==> config.mk <==
export PLATFORM = asap7
export DESIGN_NAME = biquad_cascade
export DESIGN_NICKNAME = d
export VERILOG_FILES = /design/src/rtl/biquad_pkg.sv /design/src/rtl/biquad_mac.sv /design/src/rtl/biquad_cascade.sv
export SDC_FILE = /design/constraint.sdc
export NUM_CORES = 2
export LEC_CHECK = 0
export ABC_AREA = 1
export BUFFER_PORTS_ARGS = -buffer_cell BUFx2_ASAP7_75t_R
export CORE_ASPECT_RATIO = 0.8
export CORE_MARGIN = 1
export CORE_UTILIZATION = 35
export CORNER = WC
export CTS_BUF_LIST = BUFx4_ASAP7_75t_R BUFx8_ASAP7_75t_R BUFx16f_ASAP7_75t_R
export DETAILED_ROUTE_END_ITERATION = 10
export PLACE_DENSITY = 0.63
export RECOVER_POWER = 50
export REMOVE_ABC_BUFFERS = 1
export SLEW_MARGIN = 20
export SYNTH_ARGS = -nofsm -noshare
export SYNTH_HDL_FRONTEND = slang
export SYNTH_HIERARCHICAL = 1
export SYNTH_MINIMUM_KEEP_SIZE = 0
export SYNTH_SLANG_ARGS = --single-unit
export TNS_END_PERCENT = 50
==> constraint.sdc <==
# times in ps, capacitances in fF
create_clock -name bclk -period 3140 [get_ports bclk]
set_input_delay 471 -clock bclk [delete_from_list [all_inputs] [get_ports bclk]]
set_output_delay 471 -clock bclk [all_outputs]
set_load 2 [all_outputs]
==> src/rtl/biquad_pkg.sv <==
// biquad_pkg: shared definitions for the biquad cascade.
//   - Coefficient slot indices within a stage (A0..B2, five per stage).
//   - FSM state encoding for the frame sequencer.
//   - Operation codes for the shared multiply-accumulate unit.
//   - accw(): accumulator / state width for a given sample width.
//   - saturate(): clamp a wide signed value into a narrower signed range.
package biquad_pkg;

  localparam int NCOEF = 5;
  localparam int A0    = 0;
  localparam int A1    = 1;
  localparam int A2    = 2;
  localparam int B1    = 3;
  localparam int B2    = 4;

  typedef enum logic [1:0] {
    IDLE = 2'd0,
    RUN  = 2'd1,
    DONE = 2'd2
  } fsm_e;

  typedef enum logic [1:0] {
    MAC_HOLD  = 2'd0,
    MAC_LOAD  = 2'd1,
    MAC_ADD_Z = 2'd2,
    MAC_SUB_P = 2'd3
  } mac_op_e;

  // Product scale plus two guard bits: three products of |coef| < 2 never wrap.
  function automatic int accw(input int bits);
    return 2 * bits + 2;
  endfunction

  // Clamp v to the signed range of a 'bits'-wide word.
  function automatic logic signed [63:0] saturate(input logic signed [63:0] v,
                                                  input int                 bits);
    logic signed [63:0] hi;
    logic signed [63:0] lo;
    hi = (64'sd1 <<< (bits - 1)) - 64'sd1;
    lo = -(64'sd1 <<< (bits - 1));
    if (v > hi) return hi;
    if (v < lo) return lo;
    return v;
  endfunction

endpackage

==> src/rtl/biquad_mac.sv <==
// biquad_mac: shared registered multiplier and wide accumulator.
// Ports:
//   bclk   in   clock
//   mul_a  in   signed multiplicand (sample or stage output)
//   mul_b  in   signed coefficient
//   op     in   accumulator operation: hold / load p / p+z / acc-p
//   z      in   state word added by the add_z operation
//   sum    out  p + z (combinational, used for the stage output and add_z)
//   diff   out  acc - p (combinational, used for state write-back and sub_p)
// The product register has one cycle of latency; sum and diff are formed
// from the registered product so the caller sees the product issued on the
// previous step.
module biquad_mac
  import biquad_pkg::*;
#(
  parameter int BITSIZE = 16,
  parameter int ACCW    = 34
) (
  input  logic                      bclk,
  input  logic signed [BITSIZE-1:0] mul_a,
  input  logic signed [BITSIZE-1:0] mul_b,
  input  mac_op_e                   op,
  input  logic signed [ACCW-1:0]    z,
  output logic signed [ACCW-1:0]    sum,
  output logic signed [ACCW-1:0]    diff
);

  logic signed [2*BITSIZE-1:0] prod_p1;
  logic signed [ACCW-1:0]      prod_ext;
  logic signed [ACCW-1:0]      acc_p2;

  // Stage p1: full-precision product
  always_ff @(posedge bclk) begin
    prod_p1 <= (2*BITSIZE)'(mul_a) * (2*BITSIZE)'(mul_b);
  end

  assign prod_ext = ACCW'(prod_p1);
  assign sum      = prod_ext + z;
  assign diff     = acc_p2 - prod_ext;

  // Stage p2: accumulator
  always_ff @(posedge bclk) begin
    case (op)
      MAC_LOAD:  acc_p2 <= prod_ext;
      MAC_ADD_Z: acc_p2 <= sum;
      MAC_SUB_P: acc_p2 <= diff;
      default:   acc_p2 <= acc_p2;
    endcase
  end

endmodule

==> src/rtl/biquad_cascade.sv <==
// biquad_cascade: time-multiplexed cascade of STAGES DF2T biquads applied to
// CHANNELS independent channels, one frame per lrclk rising edge.
// Ports:
//   bclk         in   clock, all logic on posedge
//   rst_n        in   asynchronous active-low reset
//   lrclk        in   frame clock; rising edge starts a frame
//   in           in   CHANNELS packed signed samples, captured at frame start
//   out          out  CHANNELS packed filtered samples, held between frames
//   out_valid    out  one-cycle pulse when out updates
//   busy         out  high while a frame is being processed
//   overrun      out  one-cycle pulse when a frame start is dropped
//   coef_we      in   write coef_data into the shadow bank at coef_addr
//   coef_addr    in   stage*5 + k (k: a0,a1,a2,b1,b2); out-of-range ignored
//   coef_data    in   signed Q2.FRAC coefficient
//   coef_commit  in   copy shadow to active at the next frame start
//   clear        in   zero all filter state (deferred to frame end if busy)
// Each (channel, stage) pair takes six steps through the shared MAC:
//   k0 x*a0 | k1 y=sat((p+z1)>>>FRAC), x*a1 | k2 acc=p+z2, y*b1
//   k3 z1=acc-p, x*a2 | k4 acc=p, y*b2 | k5 z2=acc-p, y feeds next stage
module biquad_cascade
  import biquad_pkg::*;
#(
  parameter int BITSIZE  = 16,
  parameter int FRAC     = BITSIZE - 2,
  parameter int STAGES   = 2,
  parameter int CHANNELS = 2
) (
  input  logic                         bclk,
  input  logic                         rst_n,
  input  logic                         lrclk,
  input  logic [CHANNELS*BITSIZE-1:0]  in,
  output logic [CHANNELS*BITSIZE-1:0]  out,
  output logic                         out_valid,
  output logic                         busy,
  output logic                         overrun,
  input  logic                         coef_we,
  input  logic [7:0]                   coef_addr,
  input  logic signed [BITSIZE-1:0]    coef_data,
  input  logic                         coef_commit,
  input  logic                         clear
);

  localparam int ACCW = accw(BITSIZE);
  localparam int NCF  = STAGES * NCOEF;
  localparam int NZ   = CHANNELS * STAGES * 2;
  localparam int CHW  = (CHANNELS > 1) ? $clog2(CHANNELS) : 1;
  localparam int STW  = (STAGES > 1) ? $clog2(STAGES) : 1;
  localparam int CIW  = $clog2(NCF);
  localparam int ZIW  = $clog2(NZ);

  fsm_e             state;
  logic             lrclk_d;
  logic             start;
  logic [CHW-1:0]   ch_cnt;
  logic [STW-1:0]   stg_cnt;
  logic [2:0]       k_cnt;
  logic             clr_pend;
  logic             commit_pend;
  logic             do_commit;
  logic             zero_z;
  logic             run;

  logic signed [BITSIZE-1:0] smp [CHANNELS];
  logic signed [BITSIZE-1:0] y_p1;
  logic signed [BITSIZE-1:0] shadow [NCF];
  logic signed [BITSIZE-1:0] active [NCF];
  logic signed [ACCW-1:0]    zmem [NZ];

  logic [CIW-1:0]            cidx;
  logic [ZIW-1:0]            zi1;
  logic [ZIW-1:0]            zi2;
  int                        ksel;
  logic signed [BITSIZE-1:0] mul_a;
  logic signed [BITSIZE-1:0] mul_b;
  mac_op_e                   mac_op;
  logic signed [ACCW-1:0]    zsel;
  logic signed [ACCW-1:0]    sum;
  logic signed [ACCW-1:0]    diff;
  logic signed [ACCW-1:0]    sh;
  logic signed [BITSIZE-1:0] y_sat;

  assign start     = lrclk & ~lrclk_d;
  assign run       = (state == RUN);
  assign do_commit = (state == IDLE) && start && (commit_pend || coef_commit);
  assign zero_z    = ((state == IDLE) && clear) ||
                     ((state == DONE) && (clr_pend || clear));

  // Step decode: coefficient slot, state addresses and MAC operation.
  always_comb begin
    ksel   = A0;
    mul_a  = smp[ch_cnt];
    mac_op = MAC_HOLD;
    case (k_cnt)
      3'd1: begin ksel = A1; mac_op = MAC_ADD_Z; end
      3'd2: begin ksel = B1; mac_op = MAC_ADD_Z; mul_a = y_p1; end
      3'd3: begin ksel = A2; mac_op = MAC_SUB_P; end
      3'd4: begin ksel = B2; mac_op = MAC_LOAD;  mul_a = y_p1; end
      default: begin ksel = A0; mac_op = MAC_HOLD; end
    endcase
    if (!run) mac_op = MAC_HOLD;
    cidx  = CIW'(int'(stg_cnt) * NCOEF + ksel);
    zi1   = ZIW'((int'(ch_cnt) * STAGES + int'(stg_cnt)) * 2);
    zi2   = zi1 + ZIW'(1);
    mul_b = active[cidx];
    zsel  = (k_cnt == 3'd1) ? zmem[zi1] : zmem[zi2];
  end

  biquad_mac #(
    .BITSIZE (BITSIZE),
    .ACCW    (ACCW)
  ) u_mac (
    .bclk  (bclk),
    .mul_a (mul_a),
    .mul_b (mul_b),
    .op    (mac_op),
    .z     (zsel),
    .sum   (sum),
    .diff  (diff)
  );

  // Floor shift back to sample scale, then clamp.
  always_comb begin
    sh    = sum >>> FRAC;
    y_sat = BITSIZE'(saturate(64'(sh), BITSIZE));
  end

  // Frame sequencer and registered outputs.
  always_ff @(posedge bclk or negedge rst_n) begin
    if (!rst_n) begin
      state     <= IDLE;
      lrclk_d   <= 1'b0;
      ch_cnt    <= '0;
      stg_cnt   <= '0;
      k_cnt     <= '0;
      clr_pend  <= 1'b0;
      out       <= '0;
      out_valid <= 1'b0;
      busy      <= 1'b0;
      overrun   <= 1'b0;
    end else begin
      lrclk_d   <= lrclk;
      out_valid <= 1'b0;
      overrun   <= 1'b0;
      case (state)
        IDLE: begin
          if (start) begin
            ch_cnt  <= '0;
            stg_cnt <= '0;
            k_cnt   <= '0;
            busy    <= 1'b1;
            state   <= RUN;
          end
        end
        RUN: begin
          if (start) overrun <= 1'b1;
          if (clear) clr_pend <= 1'b1;
          if (k_cnt == 3'd5) begin
            k_cnt <= '0;
            if (stg_cnt == STW'(STAGES - 1)) begin
              stg_cnt <= '0;
              if (ch_cnt == CHW'(CHANNELS - 1)) state <= DONE;
              else ch_cnt <= ch_cnt + CHW'(1);
            end else begin
              stg_cnt <= stg_cnt + STW'(1);
            end
          end else begin
            k_cnt <= k_cnt + 3'd1;
          end
        end
        DONE: begin
          if (start) overrun <= 1'b1;
          for (int c = 0; c < CHANNELS; c++) out[c*BITSIZE +: BITSIZE] <= smp[c];
          out_valid <= 1'b1;
          busy      <= 1'b0;
          clr_pend  <= 1'b0;
          state     <= IDLE;
        end
        default: state <= IDLE;
      endcase
    end
  end

  // Stage p1: per-channel running sample and current stage output
  always_ff @(posedge bclk) begin
    if ((state == IDLE) && start) begin
      for (int c = 0; c < CHANNELS; c++) smp[c] <= in[c*BITSIZE +: BITSIZE];
    end else if (run && (k_cnt == 3'd5)) begin
      smp[ch_cnt] <= y_p1;
    end
    if (run && (k_cnt == 3'd1)) y_p1 <= y_sat;
  end

  // Coefficient banks; active only changes at an accepted frame start.
  always_ff @(posedge bclk or negedge rst_n) begin
    if (!rst_n) begin
      for (int i = 0; i < NCF; i++) begin
        shadow[i] <= '0;
        active[i] <= '0;
      end
      commit_pend <= 1'b0;
    end else begin
      if (coef_we && (int'(coef_addr) < NCF)) shadow[coef_addr[CIW-1:0]] <= coef_data;
      if (do_commit) begin
        for (int i = 0; i < NCF; i++) active[i] <= shadow[i];
        commit_pend <= 1'b0;
      end else if (coef_commit) begin
        commit_pend <= 1'b1;
      end
    end
  end

  // Filter state at full product scale.
  always_ff @(posedge bclk or negedge rst_n) begin
    if (!rst_n) begin
      for (int i = 0; i < NZ; i++) zmem[i] <= '0;
    end else if (zero_z) begin
      for (int i = 0; i < NZ; i++) zmem[i] <= '0;
    end else if (run && (k_cnt == 3'd3)) begin
      zmem[zi1] <= diff;
    end else if (run && (k_cnt == 3'd5)) begin
      zmem[zi2] <= diff;
    end
  end

endmodule

==> asap7_excerpts/config.mk <==
# From asap7/config.mk (excerpt)
# A value set with ?= is a default, which the design's own settings replace.
export DONT_USE_CELLS          = *x1p*_ASAP7* *xp*_ASAP7*
export DONT_USE_CELLS          += SDF* ICG*
export IO_PLACER_H             ?= M4
export IO_PLACER_V             ?= M5
export PLACE_DENSITY ?= 0.60
export MIN_ROUTING_LAYER       ?= M2
export MIN_CLK_ROUTING_LAYER   ?= M4
export MAX_ROUTING_LAYER       ?= M7
==> asap7_excerpts/tech.lef <==
# From asap7/lef/asap7_tech_1x_201209.lef (excerpt)
LAYER M1
  TYPE ROUTING ;
  DIRECTION VERTICAL ;
  PITCH 0.036 ;
  WIDTH 0.018 ;
END M1
LAYER M2
  TYPE ROUTING ;
  DIRECTION HORIZONTAL ;
  WIDTH 0.018 ;
  PITCH 0.045 0.036 ;
END M2
LAYER M3
  TYPE ROUTING ;
  DIRECTION VERTICAL ;
  PITCH 0.036 ;
  WIDTH 0.018 ;
END M3
LAYER M4
  TYPE ROUTING ;
  DIRECTION HORIZONTAL ;
  PITCH 0.048 ;
  WIDTH 0.024 ;
END M4
LAYER M5
  TYPE ROUTING ;
  DIRECTION VERTICAL ;
  PITCH 0.048 ;
  WIDTH 0.024 ;
END M5
LAYER M6
  TYPE ROUTING ;
  DIRECTION HORIZONTAL ;
  PITCH 0.064 ;
  WIDTH 0.032 ;
END M6
LAYER M7
  TYPE ROUTING ;
  DIRECTION VERTICAL ;
  PITCH 0.064 ;
  WIDTH 0.032 ;
  TYPE ROUTING ;
  DIRECTION VERTICAL ;
END M7
# From asap7/lef/asap7sc7p5t_28_R_1x_220121a.lef (excerpt)
SITE asap7sc7p5t
  CLASS CORE ;
  SIZE 0.054 BY 0.270 ;
END asap7sc7p5t
==> asap7_excerpts/setRC.tcl <==
# From asap7/setRC.tcl (excerpt)
# Resistance in kohm and capacitance in fF, per um of wire. Final timing uses extracted values instead.
set_layer_rc -layer M2 -resistance 4.62311E-02 -capacitance 1.84542E-01
set_layer_rc -layer M3 -resistance 3.63251E-02 -capacitance 1.53955E-01
set_layer_rc -layer M4 -resistance 2.03083E-02 -capacitance 1.89434E-01
set_layer_rc -layer M5 -resistance 1.93005E-02 -capacitance 1.71593E-01
set_layer_rc -layer M6 -resistance 1.18619E-02 -capacitance 1.76146E-01
set_layer_rc -layer M7 -resistance 1.25311E-02 -capacitance 1.47030E-01
set_wire_rc -signal -resistance 3.23151E-02 -capacitance 1.73323E-01
set_wire_rc -clock -resistance 5.13971E-02 -capacitance 1.44549E-01
==> asap7_excerpts/cells.lib <==
/* An excerpt, not the whole library; the values are those that the flow read. Cells: for some kinds
   of gate, the type with the most total area after synthesis. It also covers part of the worst
   setup path after layout. Delay tables are given for some arcs of that path. Of an arc's
   conditions, only those that set its delay on the path are kept. All files have the units and
   conditions of the first. Everything else is left out. */
/* asap7/lib/NLDM/asap7sc7p5t_OA_RVT_SS_nldm_211120.lib.gz */
library (asap7sc7p5t_OA_RVT_SS_nldm_211120) {
  delay_model : table_lookup;
  capacitive_load_unit (1,ff);
  leakage_power_unit : "1pW";
  time_unit : "1ps";
  voltage_unit : "1V";
  input_threshold_pct_fall : 50;
  input_threshold_pct_rise : 50;
  nom_temperature : 100;
  nom_voltage : 0.63;
  output_threshold_pct_fall : 50;
  output_threshold_pct_rise : 50;
  slew_lower_threshold_pct_fall : 10;
  slew_lower_threshold_pct_rise : 10;
  slew_upper_threshold_pct_fall : 90;
  slew_upper_threshold_pct_rise : 90;
  operating_conditions (PVT_0P63V_100C) {
    process : 1;
    temperature : 100;
    voltage : 0.63;
  }
  lu_table_template (delay_template_7x7_x1) {
    variable_1 : input_net_transition;
    variable_2 : total_output_net_capacitance;
  }
  cell (OAI21x1_ASAP7_75t_R) {
    area : 0.11664;
    leakage_power () {
      value : 1909.21;
    }
    pin (Y) {
      direction : output;
      function : "(!A1 * !A2) + (!B)";
      max_capacitance : 46.08;
      timing () {
        related_pin : "A2";
        timing_sense : negative_unate;
        timing_type : combinational;
        cell_rise (delay_template_7x7_x1) {
          index_1 ("5, 10, 20, 40, 80, 160, 320");
          index_2 ("0.72, 1.44, 2.88, 5.76, 11.52, 23.04, 46.08");
          values ( \
            "15.0176, 19.6374, 28.8024, 47.0691, 83.5024, 156.346, 302.021", \
            "16.3733, 20.9956, 30.1969, 48.4706, 84.9119, 157.78, 303.42", \
            "18.913, 23.5581, 32.7193, 51.0865, 87.5827, 160.341, 305.983", \
            "23.016, 28.2691, 37.8724, 56.1437, 92.663, 165.4, 311.097", \
            "28.5238, 35.1494, 46.5346, 66.335, 102.907, 175.657, 321.127", \
            "35.9965, 44.2445, 58.6975, 82.664, 122.738, 195.824, 341.827", \
            "45.8572, 56.72, 75.1071, 105.351, 154.094, 237.068, 381.341" \
          );
        }
      }
    }
    pin (A1) {
      direction : input;
      capacitance : 1.02824;
    }
    pin (A2) {
      direction : input;
      capacitance : 0.874367;
    }
    pin (B) {
      direction : input;
      capacitance : 1.16756;
    }
  }
}
/* asap7/lib/NLDM/asap7sc7p5t_SEQ_RVT_SS_nldm_220123.lib */
library (asap7sc7p5t_SEQ_RVT_SS_nldm_220123) {
  lu_table_template (delay_template_7x7) {
    variable_1 : input_net_transition;
    variable_2 : total_output_net_capacitance;
  }
  cell (DFFASRHQNx1_ASAP7_75t_R) {
    area : 0.37908;
    leakage_power () {
      value : 4004.39;
    }
    pin (QN) {
      direction : output;
      function : "IQN";
      max_capacitance : 46.08;
      timing () {
        related_pin : "CLK";
        timing_sense : non_unate;
        timing_type : rising_edge;
        cell_fall (delay_template_7x7) {
          index_1 ("5, 10, 20, 40, 80, 160, 320");
          index_2 ("0.72, 1.44, 2.88, 5.76, 11.52, 23.04, 46.08");
          values ( \
            "80.3453, 89.6984, 103.894, 124.444, 157.11, 215.258, 327.35", \
            "82.1774, 91.5516, 105.75, 126.286, 158.988, 217.08, 329.112", \
            "85.879, 95.2297, 109.433, 129.978, 162.66, 220.817, 332.963", \
            "92.7843, 102.134, 116.347, 136.878, 169.595, 227.733, 339.94", \
            "103.8, 113.186, 127.4, 147.952, 180.674, 238.76, 350.848", \
            "119.48, 128.851, 143.06, 163.615, 196.357, 254.443, 366.515", \
            "141.763, 151.05, 165.217, 185.76, 218.484, 276.574, 388.898" \
          );
        }
      }
    }
    pin (CLK) {
      direction : input;
      capacitance : 0.433982;
    }
    pin (D) {
      direction : input;
      capacitance : 0.527811;
    }
    pin (RESETN) {
      direction : input;
      capacitance : 0.704025;
    }
    pin (SETN) {
      direction : input;
      capacitance : 1.02641;
    }
    ff (IQN,IQNN) {
      clear : "!SETN";
      clocked_on : "CLK";
      next_state : "!D";
      preset : "!RESETN";
    }
  }
}
/* asap7/lib/NLDM/asap7sc7p5t_SIMPLE_RVT_SS_nldm_211120.lib.gz */
library (asap7sc7p5t_SIMPLE_RVT_SS_nldm_211120) {
  lu_table_template (delay_template_7x7_x1) {
    variable_1 : input_net_transition;
    variable_2 : total_output_net_capacitance;
  }
  cell (FAx1_ASAP7_75t_R) {
    area : 0.20412;
    leakage_power () {
      value : 2874.07;
    }
    pin (CON) {
      direction : output;
      function : "(!A * !B) + (!A * !CI) + (!B * !CI)";
      max_capacitance : 46.08;
      timing () {
        related_pin : "B";
        timing_sense : negative_unate;
        timing_type : combinational;
        when : "(!A * CI)";
        cell_rise (delay_template_7x7_x1) {
          index_1 ("5, 10, 20, 40, 80, 160, 320");
          index_2 ("0.72, 1.44, 2.88, 5.76, 11.52, 23.04, 46.08");
          values ( \
            "31.4981, 40.9516, 59.4322, 96.078, 169.004, 314.83, 606.001", \
            "32.6253, 42.1087, 60.6915, 97.3902, 170.419, 316.141, 607.473", \
            "35.271, 44.8425, 63.7825, 100.404, 173.559, 319.323, 610.668", \
            "41.2688, 50.8346, 69.5097, 106.348, 179.568, 325.024, 616.641", \
            "52.4796, 63.4268, 82.0602, 118.709, 191.967, 337.768, 628.884", \
            "67.3411, 81.8956, 105.732, 145.106, 217.882, 363.115, 653.511", \
            "86.9037, 106.052, 137.015, 189.106, 270.987, 415.418, 705.196" \
          );
        }
      }
    }
    pin (SN) {
      direction : output;
      function : "(A * B * !CI) + (A * !B * CI) + (!A * B * CI) + (!A * !B * !CI)";
      max_capacitance : 46.08;
    }
    pin (A) {
      direction : input;
      capacitance : 1.68142;
    }
    pin (B) {
      direction : input;
      capacitance : 1.83977;
    }
    pin (CI) {
      direction : input;
      capacitance : 1.3961;
    }
  }
}
# Yosys cells after proc, flatten, opt, wreduce, memory -nomap -nowiden
# Memories as Yosys holds them, arrays and structs flattened. A register that Yosys moved wholly into a read port is not among the register bits.
# Index checks and enable logic that the tools add are counted.
# W data, S select, Z words.
# totals
ff_bits	687
latch_bits	0
mem_bits_rw	32
mem_bits_ro	0
in_bits	62
output_inout_bits	35
elab_cells	183
n_memories	1
# op_classes
add_sub_neg	8
mul	2
div_mod_pow	0
order_cmp	10
eq_ne	15
shift	0
mux	67
n_bitwise	6
n_reduce_logical	33
# mem_list
name	depth	word_bits	read_ports	rd_clocked_by_memory_dff	wr	line	text
smp	2	16	3	2	2	biquad_cascade.sv:63	logic signed [BITSIZE-1:0] smp [CHANNELS];
# op_table
cell	count
$mux W272	3
$bwmux W272	2
$mux W34	7
$bmux W34 S3	2
$demux W34 S3	2
$bwmux W160	1
$mux W16	9
$pmux W34 S3	1
$bmux W16 S4	1
$demux W16 S4	1
$add A32 B34 Y34	1
$sub A34 B32 Y34	1
$mul A16 B16 Y32	1
$mux W1	23
$gt A20 B16 Y1 const B	1
$lt A20 B16 Y1 const B	1
$reduce_or A16 Y1	1
$pmux W3 S4	1
$logic_and A1 B1 Y1	11
$ge A5 B5 Y1 const B	2
$mux W2	5
$not A4 Y5	2
$ge A4 B4 Y1 const B	2
$lt A4 B1 Y1 const B	2
31 further kinds	58

# Depth between registers and ports, before layout
# logic_depth
depth_word	13
mapped_depth	36
mapped_depth_nobuf	33

# Cells and area by module
# Netlist, hierarchy kept.
# by_module_without_submodules
mod	instances	cells_each	area_each_um2	seq_area_each_um2
biquad_cascade	1	3742	535.582	255.471
biquad_mac	1	2166	236.648	19.246

# Worst setup path after synthesis
# OpenSTA, ideal clock, no wires.
# synth_path
path_kind	register to register
from	register k_cnt[2]
to	register u_mac.prod_p1[30]
setup_time_ps	28.4
t_arrival_ps	1613.9
required_time_ps	3111.6
setup_slack_ps	1497.7
stages_incl_launch_ff	32
n_path_buf	7
synth_period_minus_slack_ps	1642.3
path_cell_list	DFFASRHQNx1 BUFx4f BUFx3 AND3x1 BUFx3 AOI21x1 BUFx3 AOI21x1 OAI21x1 OAI21x1 BUFx2 BUFx2 AND2x2 FAx1 INVx1 XOR2x2 OA211x2 BUFx2 FAx1 AOI21x1 FAx1 FAx1 AND3x1 OA21x2 AO21x1 AO21x1 AND3x1 AO21x1 AOI21x1 OAI21x1 AO21x1 XOR2x2
# synth_between
elab_chain_cells	8
word_cells_on_any_way	13
cone_classes	add/sub: 1; mul: 1; eq/ne: 4; mux: 5; bitwise: 1; reduce/logical: 1
# synth_rtl
element	line	text
start, declared	biquad_cascade.sv:56	logic [2:0] k_cnt;
start signal, assigned	biquad_cascade.sv:167	k_cnt <= k_cnt + 3'd1;
$eq A3 B3 Y1 (tied with other cells)	biquad_cascade.sv:93	case (k_cnt)
$pmux W3 S4 *	biquad_cascade.sv:93	
$add A4 B4 Y4 *	biquad_cascade.sv:101	cidx = CIW'(int'(stg_cnt) * NCOEF + ksel);
$not A4 Y5 (implied by the code) *	biquad_cascade.sv:104	mul_b = active[cidx];
$bmux W16 S4 *	biquad_cascade.sv:104	
$mux W16 (implied by the code) * (2 in a row)	biquad_cascade.sv:104	
net mul_b[2]	biquad_cascade.sv:74	logic signed [BITSIZE-1:0] mul_b;
$mul A16 B16 Y32 *	biquad_mac.sv:34	prod_p1 <= (2*BITSIZE)'(mul_a) * (2*BITSIZE)'(mul_b);
end signal, assigned	biquad_mac.sv:34	
end, declared	biquad_mac.sv:28	logic signed [2*BITSIZE-1:0] prod_p1;
# Mark *: on every way through the listed nets, which the timed path passes. The rest lies on a longest branch. The select of a mux whose other input is x is not followed.
# A chain may end at the register's enable or synchronous reset.

# Worst setup path after layout
# Ends and elaborated chain as after synthesis.

# Cells and area after synthesis, for the excerpt's cell types
# synth_cells_by_type
lib_cell	count	total_area_um2
DFFASRHQNx1	637	241.474
OAI21x1	708	82.581
FAx1	233	47.560
other types (42)	4330	400.615
total	5908	772.230

# Cell delays on the worst setup path of the routed design
# With extracted wires. A load is pins plus wire; the timer also models wire resistance, so a delay can differ from the table's value at that load.
# layout_path_start
path_kind	register to register
launch_clk_at_ps	121.6
# layout_arcs
lib_cell	pins	edges	wire_delay_in_ps	in_slew_ps	load_cap_fF	arc_delay_ps
DFFASRHQNx1	CLK -> QN	rise -> fall	0.0	23.7	0.57	85.2
BUFx2	A -> Y	fall -> fall	0.0	32.3	19.50	82.4
INVx2	A -> Y	fall -> rise	2.4	111.0	7.01	60.5
OAI21x1	A1 -> Y	rise -> fall	0.5	77.9	1.06	25.2
BUFx2	A -> Y	fall -> fall	0.1	27.7	21.04	83.8
NAND2x2	A -> Y	fall -> rise	2.2	120.1	25.03	130.8
BUFx3	A -> Y	rise -> rise	4.2	210.3	32.55	128.1
AOI21x1	A1 -> Y	rise -> fall	7.2	174.3	1.23	43.8
OAI21x1	B -> Y	fall -> rise	0.1	50.2	1.28	22.2
OAI21x1	B -> Y	rise -> fall	0.1	55.1	1.24	27.3
BUFx2	A -> Y	fall -> fall	0.2	28.8	14.95	66.7
AND2x2	B -> Y	fall -> fall	6.3	91.8	1.88	55.8
[6 not listed]	-	-	-	-	-	-
FAx1	CI -> SN	rise -> fall	0.2	88.7	3.71	171.0
FAx1	B -> CON	fall -> rise	0.4	177.3	1.58	86.8
AND3x1	B -> Y	rise -> rise	0.1	110.1	0.64	53.3
OA21x2	A1 -> Y	rise -> rise	0.1	21.1	1.56	36.0
AO21x1	A1 -> Y	rise -> rise	0.1	20.5	1.86	36.2
AO21x1	A1 -> Y	rise -> rise	0.3	33.5	2.56	43.7
AND3x1	A -> Y	rise -> rise	0.4	43.7	1.75	51.1
AO21x1	A1 -> Y	rise -> rise	0.2	34.9	3.35	49.1
AOI21x1	A2 -> Y	rise -> fall	0.7	55.5	2.13	28.8
OAI21x1	A2 -> Y	fall -> rise	0.3	34.0	1.68	28.4
AO21x1	A1 -> Y	rise -> rise	0.1	37.8	0.87	33.2
XOR2x2	A -> Y	rise -> rise	0.0	19.6	0.73	33.2
# layout_path_end
t_arrival_ps	2157.3
required_time_ps	3240.5
setup_slack_ps	1083.2

==> impl_summary.log <==
[metrics] synth-to-layout area growth: 6.51%
[metrics] end of the worst register-to-register path: u_mac/prod_p1[30]$_DFF_P_
[metrics] std cell rows: 155
[metrics] wire length of the first global-routing pass: 27700 um
[metrics] basic-gate share of the synthesized area counting and, or, nand and nor cells: 18.9%
[metrics] Crit Path Max Fanout: 28
[metrics] Netlist cell types: 45
[metrics] length of routed M4 wiring: approximately 2200 um
[metrics] Post-CTS Setup Bufs: 0
[metrics] multi-input combinational cell area: roughly 420 um^2
[metrics] Tightest Pin Transition: roughly 600 ps
[metrics] max-cap viol count: 0
[metrics] nature of the critical path startpoint: flop
[metrics] slew margin rel.: -88.0%
[metrics] count of antenna diodes in the layout: 0
[metrics] failing checks: slew limit
[metrics] DR WL/cell: about 2.6 um
[metrics] number of failing setup endpoints in the final timing report: 0
[metrics] class of the tightest hold or removal check: reg -> reg
[metrics] register bit total from synthesis: ~750
[metrics] required time of the critical path: between 3000 and 4000 ps
[metrics] largest net degree at the start of global routing: 88
[metrics] Critical path origin: k_cnt[2]$_DFFE_PN0P_
[metrics] number of clock sinks: 751
[metrics] global route total overflow: 0
[metrics] number of placed cells counting well taps: approximately 6800
[metrics] part of the cycle the worst path needs: around two thirds
[metrics] Yosys warning total: 33
[metrics] Placeable Area: between 0.002 and 0.0025 mm^2
[metrics] Slew Viols, Final: approximately 540
[metrics] starting utilization of the core area: between 30% and 40%
[metrics] die footprint: about 0.0024 mm^2
[metrics] Filler cells: 10200
[metrics] deepest level of the CTS H-tree: 2
[metrics] total negative slack for setup checks: 0 ps
[metrics] Util after Layout: between 30% and 40%
[metrics] area share of xor/xnor cells in the synthesized design: under 10%
[metrics] post-synthesis cell area: between 700 and 800 um^2
[metrics] deepest clock path buffer count: 3
[metrics] Detail Placement HPWL: 12800 um
[metrics] number of ports placed on the die boundary: 97
[metrics] count of hold buffers inserted by post-cts repair: 0
[metrics] biggest cell delay along the critical path: ~170 ps
[metrics] reg2reg path depth: 29
[metrics] number of remaining DRC errors: 0
[metrics] unrepaired setup endpoints after global routing: no
[metrics] number of global-route vias before repair: 46300
[metrics] root buf cell: BUFx16f_ASAP7_75t_R
[metrics] TritonCTS clock tree: done
[metrics] Net count, final: about 6700
[metrics] sum of routed wire length over all layers: roughly 18000 um
[metrics] Routed M2 length: 7710 um
[metrics] final critical delay including setup and external delays: roughly 2100 ps
[metrics] adder-cell area share of the yosys netlist: under 10%
[metrics] combinational family with the most area after synthesis: compound AO/OA/AOI/OAI gates
[metrics] Initial DRC Count: 1361
[metrics] clock transition at the registers of the reported paths: around 24 ps
[metrics] register-to-register setup slack: around 1100 ps
[metrics] share of cells above drive strength 1: ~18%
[metrics] startpoint of the lowest-slack hold path: smp[1][9]$_DFFE_PP_
[metrics] detailed-routed wire length on M3: between 8000 and 9000 um
[metrics] critical-path cell with the highest stage delay: FAx1_ASAP7_75t_R
[metrics] worst setup path class: reg -> reg
[metrics] Die Ht: around 44 um
[metrics] register area: roughly 270 um^2
[metrics] via count of the routed design: 53300
[metrics] drt first pass iters: 7
[metrics] overall track demand over capacity in global routing: roughly 9%
[metrics] clock latency of the later-clocked register in the worst-skew pair: 131 ps
[metrics] number of nets with antenna violations after routing: 0
[metrics] final weighted congestion in routability-driven placement: 0.585
[metrics] proportion of synthesized chip area in sequential cells: a little over a third
[metrics] critical register-to-register path startpoint: k_cnt[2]$_DFFE_PN0P_
[metrics] width of the chip: ~55 um
[metrics] post-layout instance count excluding filler cells: 6956
[metrics] post-synthesis compound-gate area fraction: 23.6%
[metrics] peak clock frequency supported by timing: between 0.4 and 0.5 GHz
[metrics] CTS Buf Count: 44
[metrics] final hold slack: 77.0 ps
[metrics] number of instances in the synthesized netlist: 5908
[metrics] Hold Fails Final Rpt: 0
[metrics] arrival time at the worst endpoint: roughly 2200 ps
[metrics] Post-Syn Area per Cell: ~0.13 um^2
[metrics] PostCTS Resize Cnt: 0
[metrics] worst clock skew on the final layout: 21.9 ps
[metrics] result of the run: finished with violations
[metrics] crit end category: flop
[metrics] Via-to-Cell Ratio: between 7 and 8
[metrics] total of buffers placed on input and output ports: 96
[metrics] CP endpoint: u_mac/prod_p1[30]$_DFF_P_
-- cell families after synthesis --
kind of cell             after synthesis
buffers and inverters               1388
other                                  1
flip-flops                           751
AO/OA/AOI/OAI                       1622
adder cells (fa/ha/maj)              250
AND/OR/NAND/NOR                     1631
XOR/XNOR                             265
-- cell type report --
type,count,area share (%)
clock buffers,59,2.00
tie cells,637,3.39
flip-flops and latches,751,33.4
multi-input cells,3768,51.1
clock inverters,23,0.385
well taps,467,1.66
repair buffers,244,2.67
inverters,1007,5.43
-- critical path, delay by kind of cell (launching register included) --
family,cells,cell delay (ps)
AO/OA/AOI/OAI,13,502
XOR/XNOR,2,88
adder cells (fa/ha/maj),4,558
buffers and inverters,6,484
flip-flops,1,85
AND/OR/NAND/NOR,4,291
-- per-stage QoR --
stage	worst slack, ps	instance area, um^2
floorplan	1102	767
global placement	1135	798
detailed placement	1101	798
CTS	1093	818
global route	996	823
finish	1083	823
-- cells in the final DEF, fill, tap and decap left out, types with 12 or more instances in the layout --
| cell type | netlist | routed |
|---|---|---|
| XOR2x2_ASAP7_75t_R | 167 | 167 |
| AO221x1_ASAP7_75t_R | 22 | 22 |
| AOI221x1_ASAP7_75t_R | 12 | 12 |
| DFFASRHQNx1_ASAP7_75t_R | 637 | 637 |
| OR2x2_ASAP7_75t_R | 14 | 14 |
| INVx2_ASAP7_75t_R | 15 | 20 |
| DFFHQNx1_ASAP7_75t_R | 114 | 114 |
| NAND2x1_ASAP7_75t_R | 396 | 401 |
| AOI21x1_ASAP7_75t_R | 165 | 165 |
| AO21x1_ASAP7_75t_R | 397 | 398 |
| OA21x2_ASAP7_75t_R | 120 | 120 |
| OR3x1_ASAP7_75t_R | 406 | 406 |
| XNOR2x2_ASAP7_75t_R | 92 | 92 |
| NOR2x1_ASAP7_75t_R | 375 | 375 |
| FAx1_ASAP7_75t_R | 233 | 233 |
| TIEHIx1_ASAP7_75t_R | 1 | 637 |
| INVx3_ASAP7_75t_R | 3 | 12 |
| AND3x1_ASAP7_75t_R | 38 | 38 |
| OAI22x1_ASAP7_75t_R | 83 | 83 |
| OAI21x1_ASAP7_75t_R | 708 | 708 |
| OA211x2_ASAP7_75t_R | 15 | 15 |
| AOI22x1_ASAP7_75t_R | 14 | 14 |
| BUFx16f_ASAP7_75t_R | 0 | 50 |
| INVx1_ASAP7_75t_R | 987 | 984 |
| BUFx2_ASAP7_75t_R | 266 | 192 |
| AND2x2_ASAP7_75t_R | 353 | 353 |
| NAND3x1_ASAP7_75t_R | 24 | 24 |
| AO22x1_ASAP7_75t_R | 64 | 64 |
| MAJx2_ASAP7_75t_R | 17 | 17 |
-- sequential cells by signal, indices dropped and copies added, names as in the netlist, 2 cells and up --
| register | cells |
|---|---|
| state | 2 |
| smp | 32 |
| u_mac/acc_p2 | 34 |
| k_cnt | 3 |
| out | 32 |
| zmem | 272 |
| u_mac/prod_p1 | 32 |
| y_p1 | 16 |
| shadow | 160 |
| active | 160 |
-- worst min-delay path by stage --
stage                          end  slack [ps]  depth (start not counted)
6_report       smp[1][9]$_DFFE_PP_          77                          1
2_1_floorplan  smp[1][0]$_DFFE_PP_          75                          1
4_1_cts        smp[1][9]$_DFFE_PP_          77                          1
3_5_place_dp   smp[1][9]$_DFFE_PP_          77                          1
5_1_grt        smp[1][1]$_DFFE_PP_          79                          1
3_3_place_gp   smp[1][6]$_DFFE_PP_          76                          1
-- metal layers --
| metal | GRT usage (%) | share of wire (%) |
|---|---|---|
| M6 | 0 | 0 |
| M3 | 16.7 | 45 |
| M7 | 0 | 0 |
| M5 | 0.620 | 0.76 |
| M4 | 2.06 | 12 |
| M2 | 25.0 | 42 |
-- synthesized netlist by cell type, drive strengths merged --
master / n / area, um^2
BUF: 381 / 32.6
XOR2: 171 / 27.5
NAND2: 411 / 36.8
MAJ: 17 / 2.23
DFFASRHQN: 637 / 241
AO221: 22 / 3.21
INV: 1007 / 44.4
OA21: 120 / 12.2
AOI211: 7 / 1.22
XNOR2: 94 / 15.1
DFFHQN: 114 / 33.2
AO22: 64 / 8.40
AO21: 398 / 34.8
AND3: 38 / 3.32
AOI21: 165 / 19.2
FA: 233 / 47.6
AO32: 5 / 0.583
AOI22: 14 / 2.04
OAI21: 708 / 82.6
AND2: 358 / 31.6
OA211: 15 / 1.75
OR3: 406 / 35.5
TIEHI: 1 / 0.0437
OA22: 9 / 1.31
OR2: 14 / 1.22
NAND3: 25 / 4.14
NOR2: 379 / 33.4
AOI221: 12 / 2.45
OAI22: 83 / 12.1
Power is left out: the tool's default activity adds up to more than one toggle a clock period on the data nets, which glitch-free logic cannot reach.
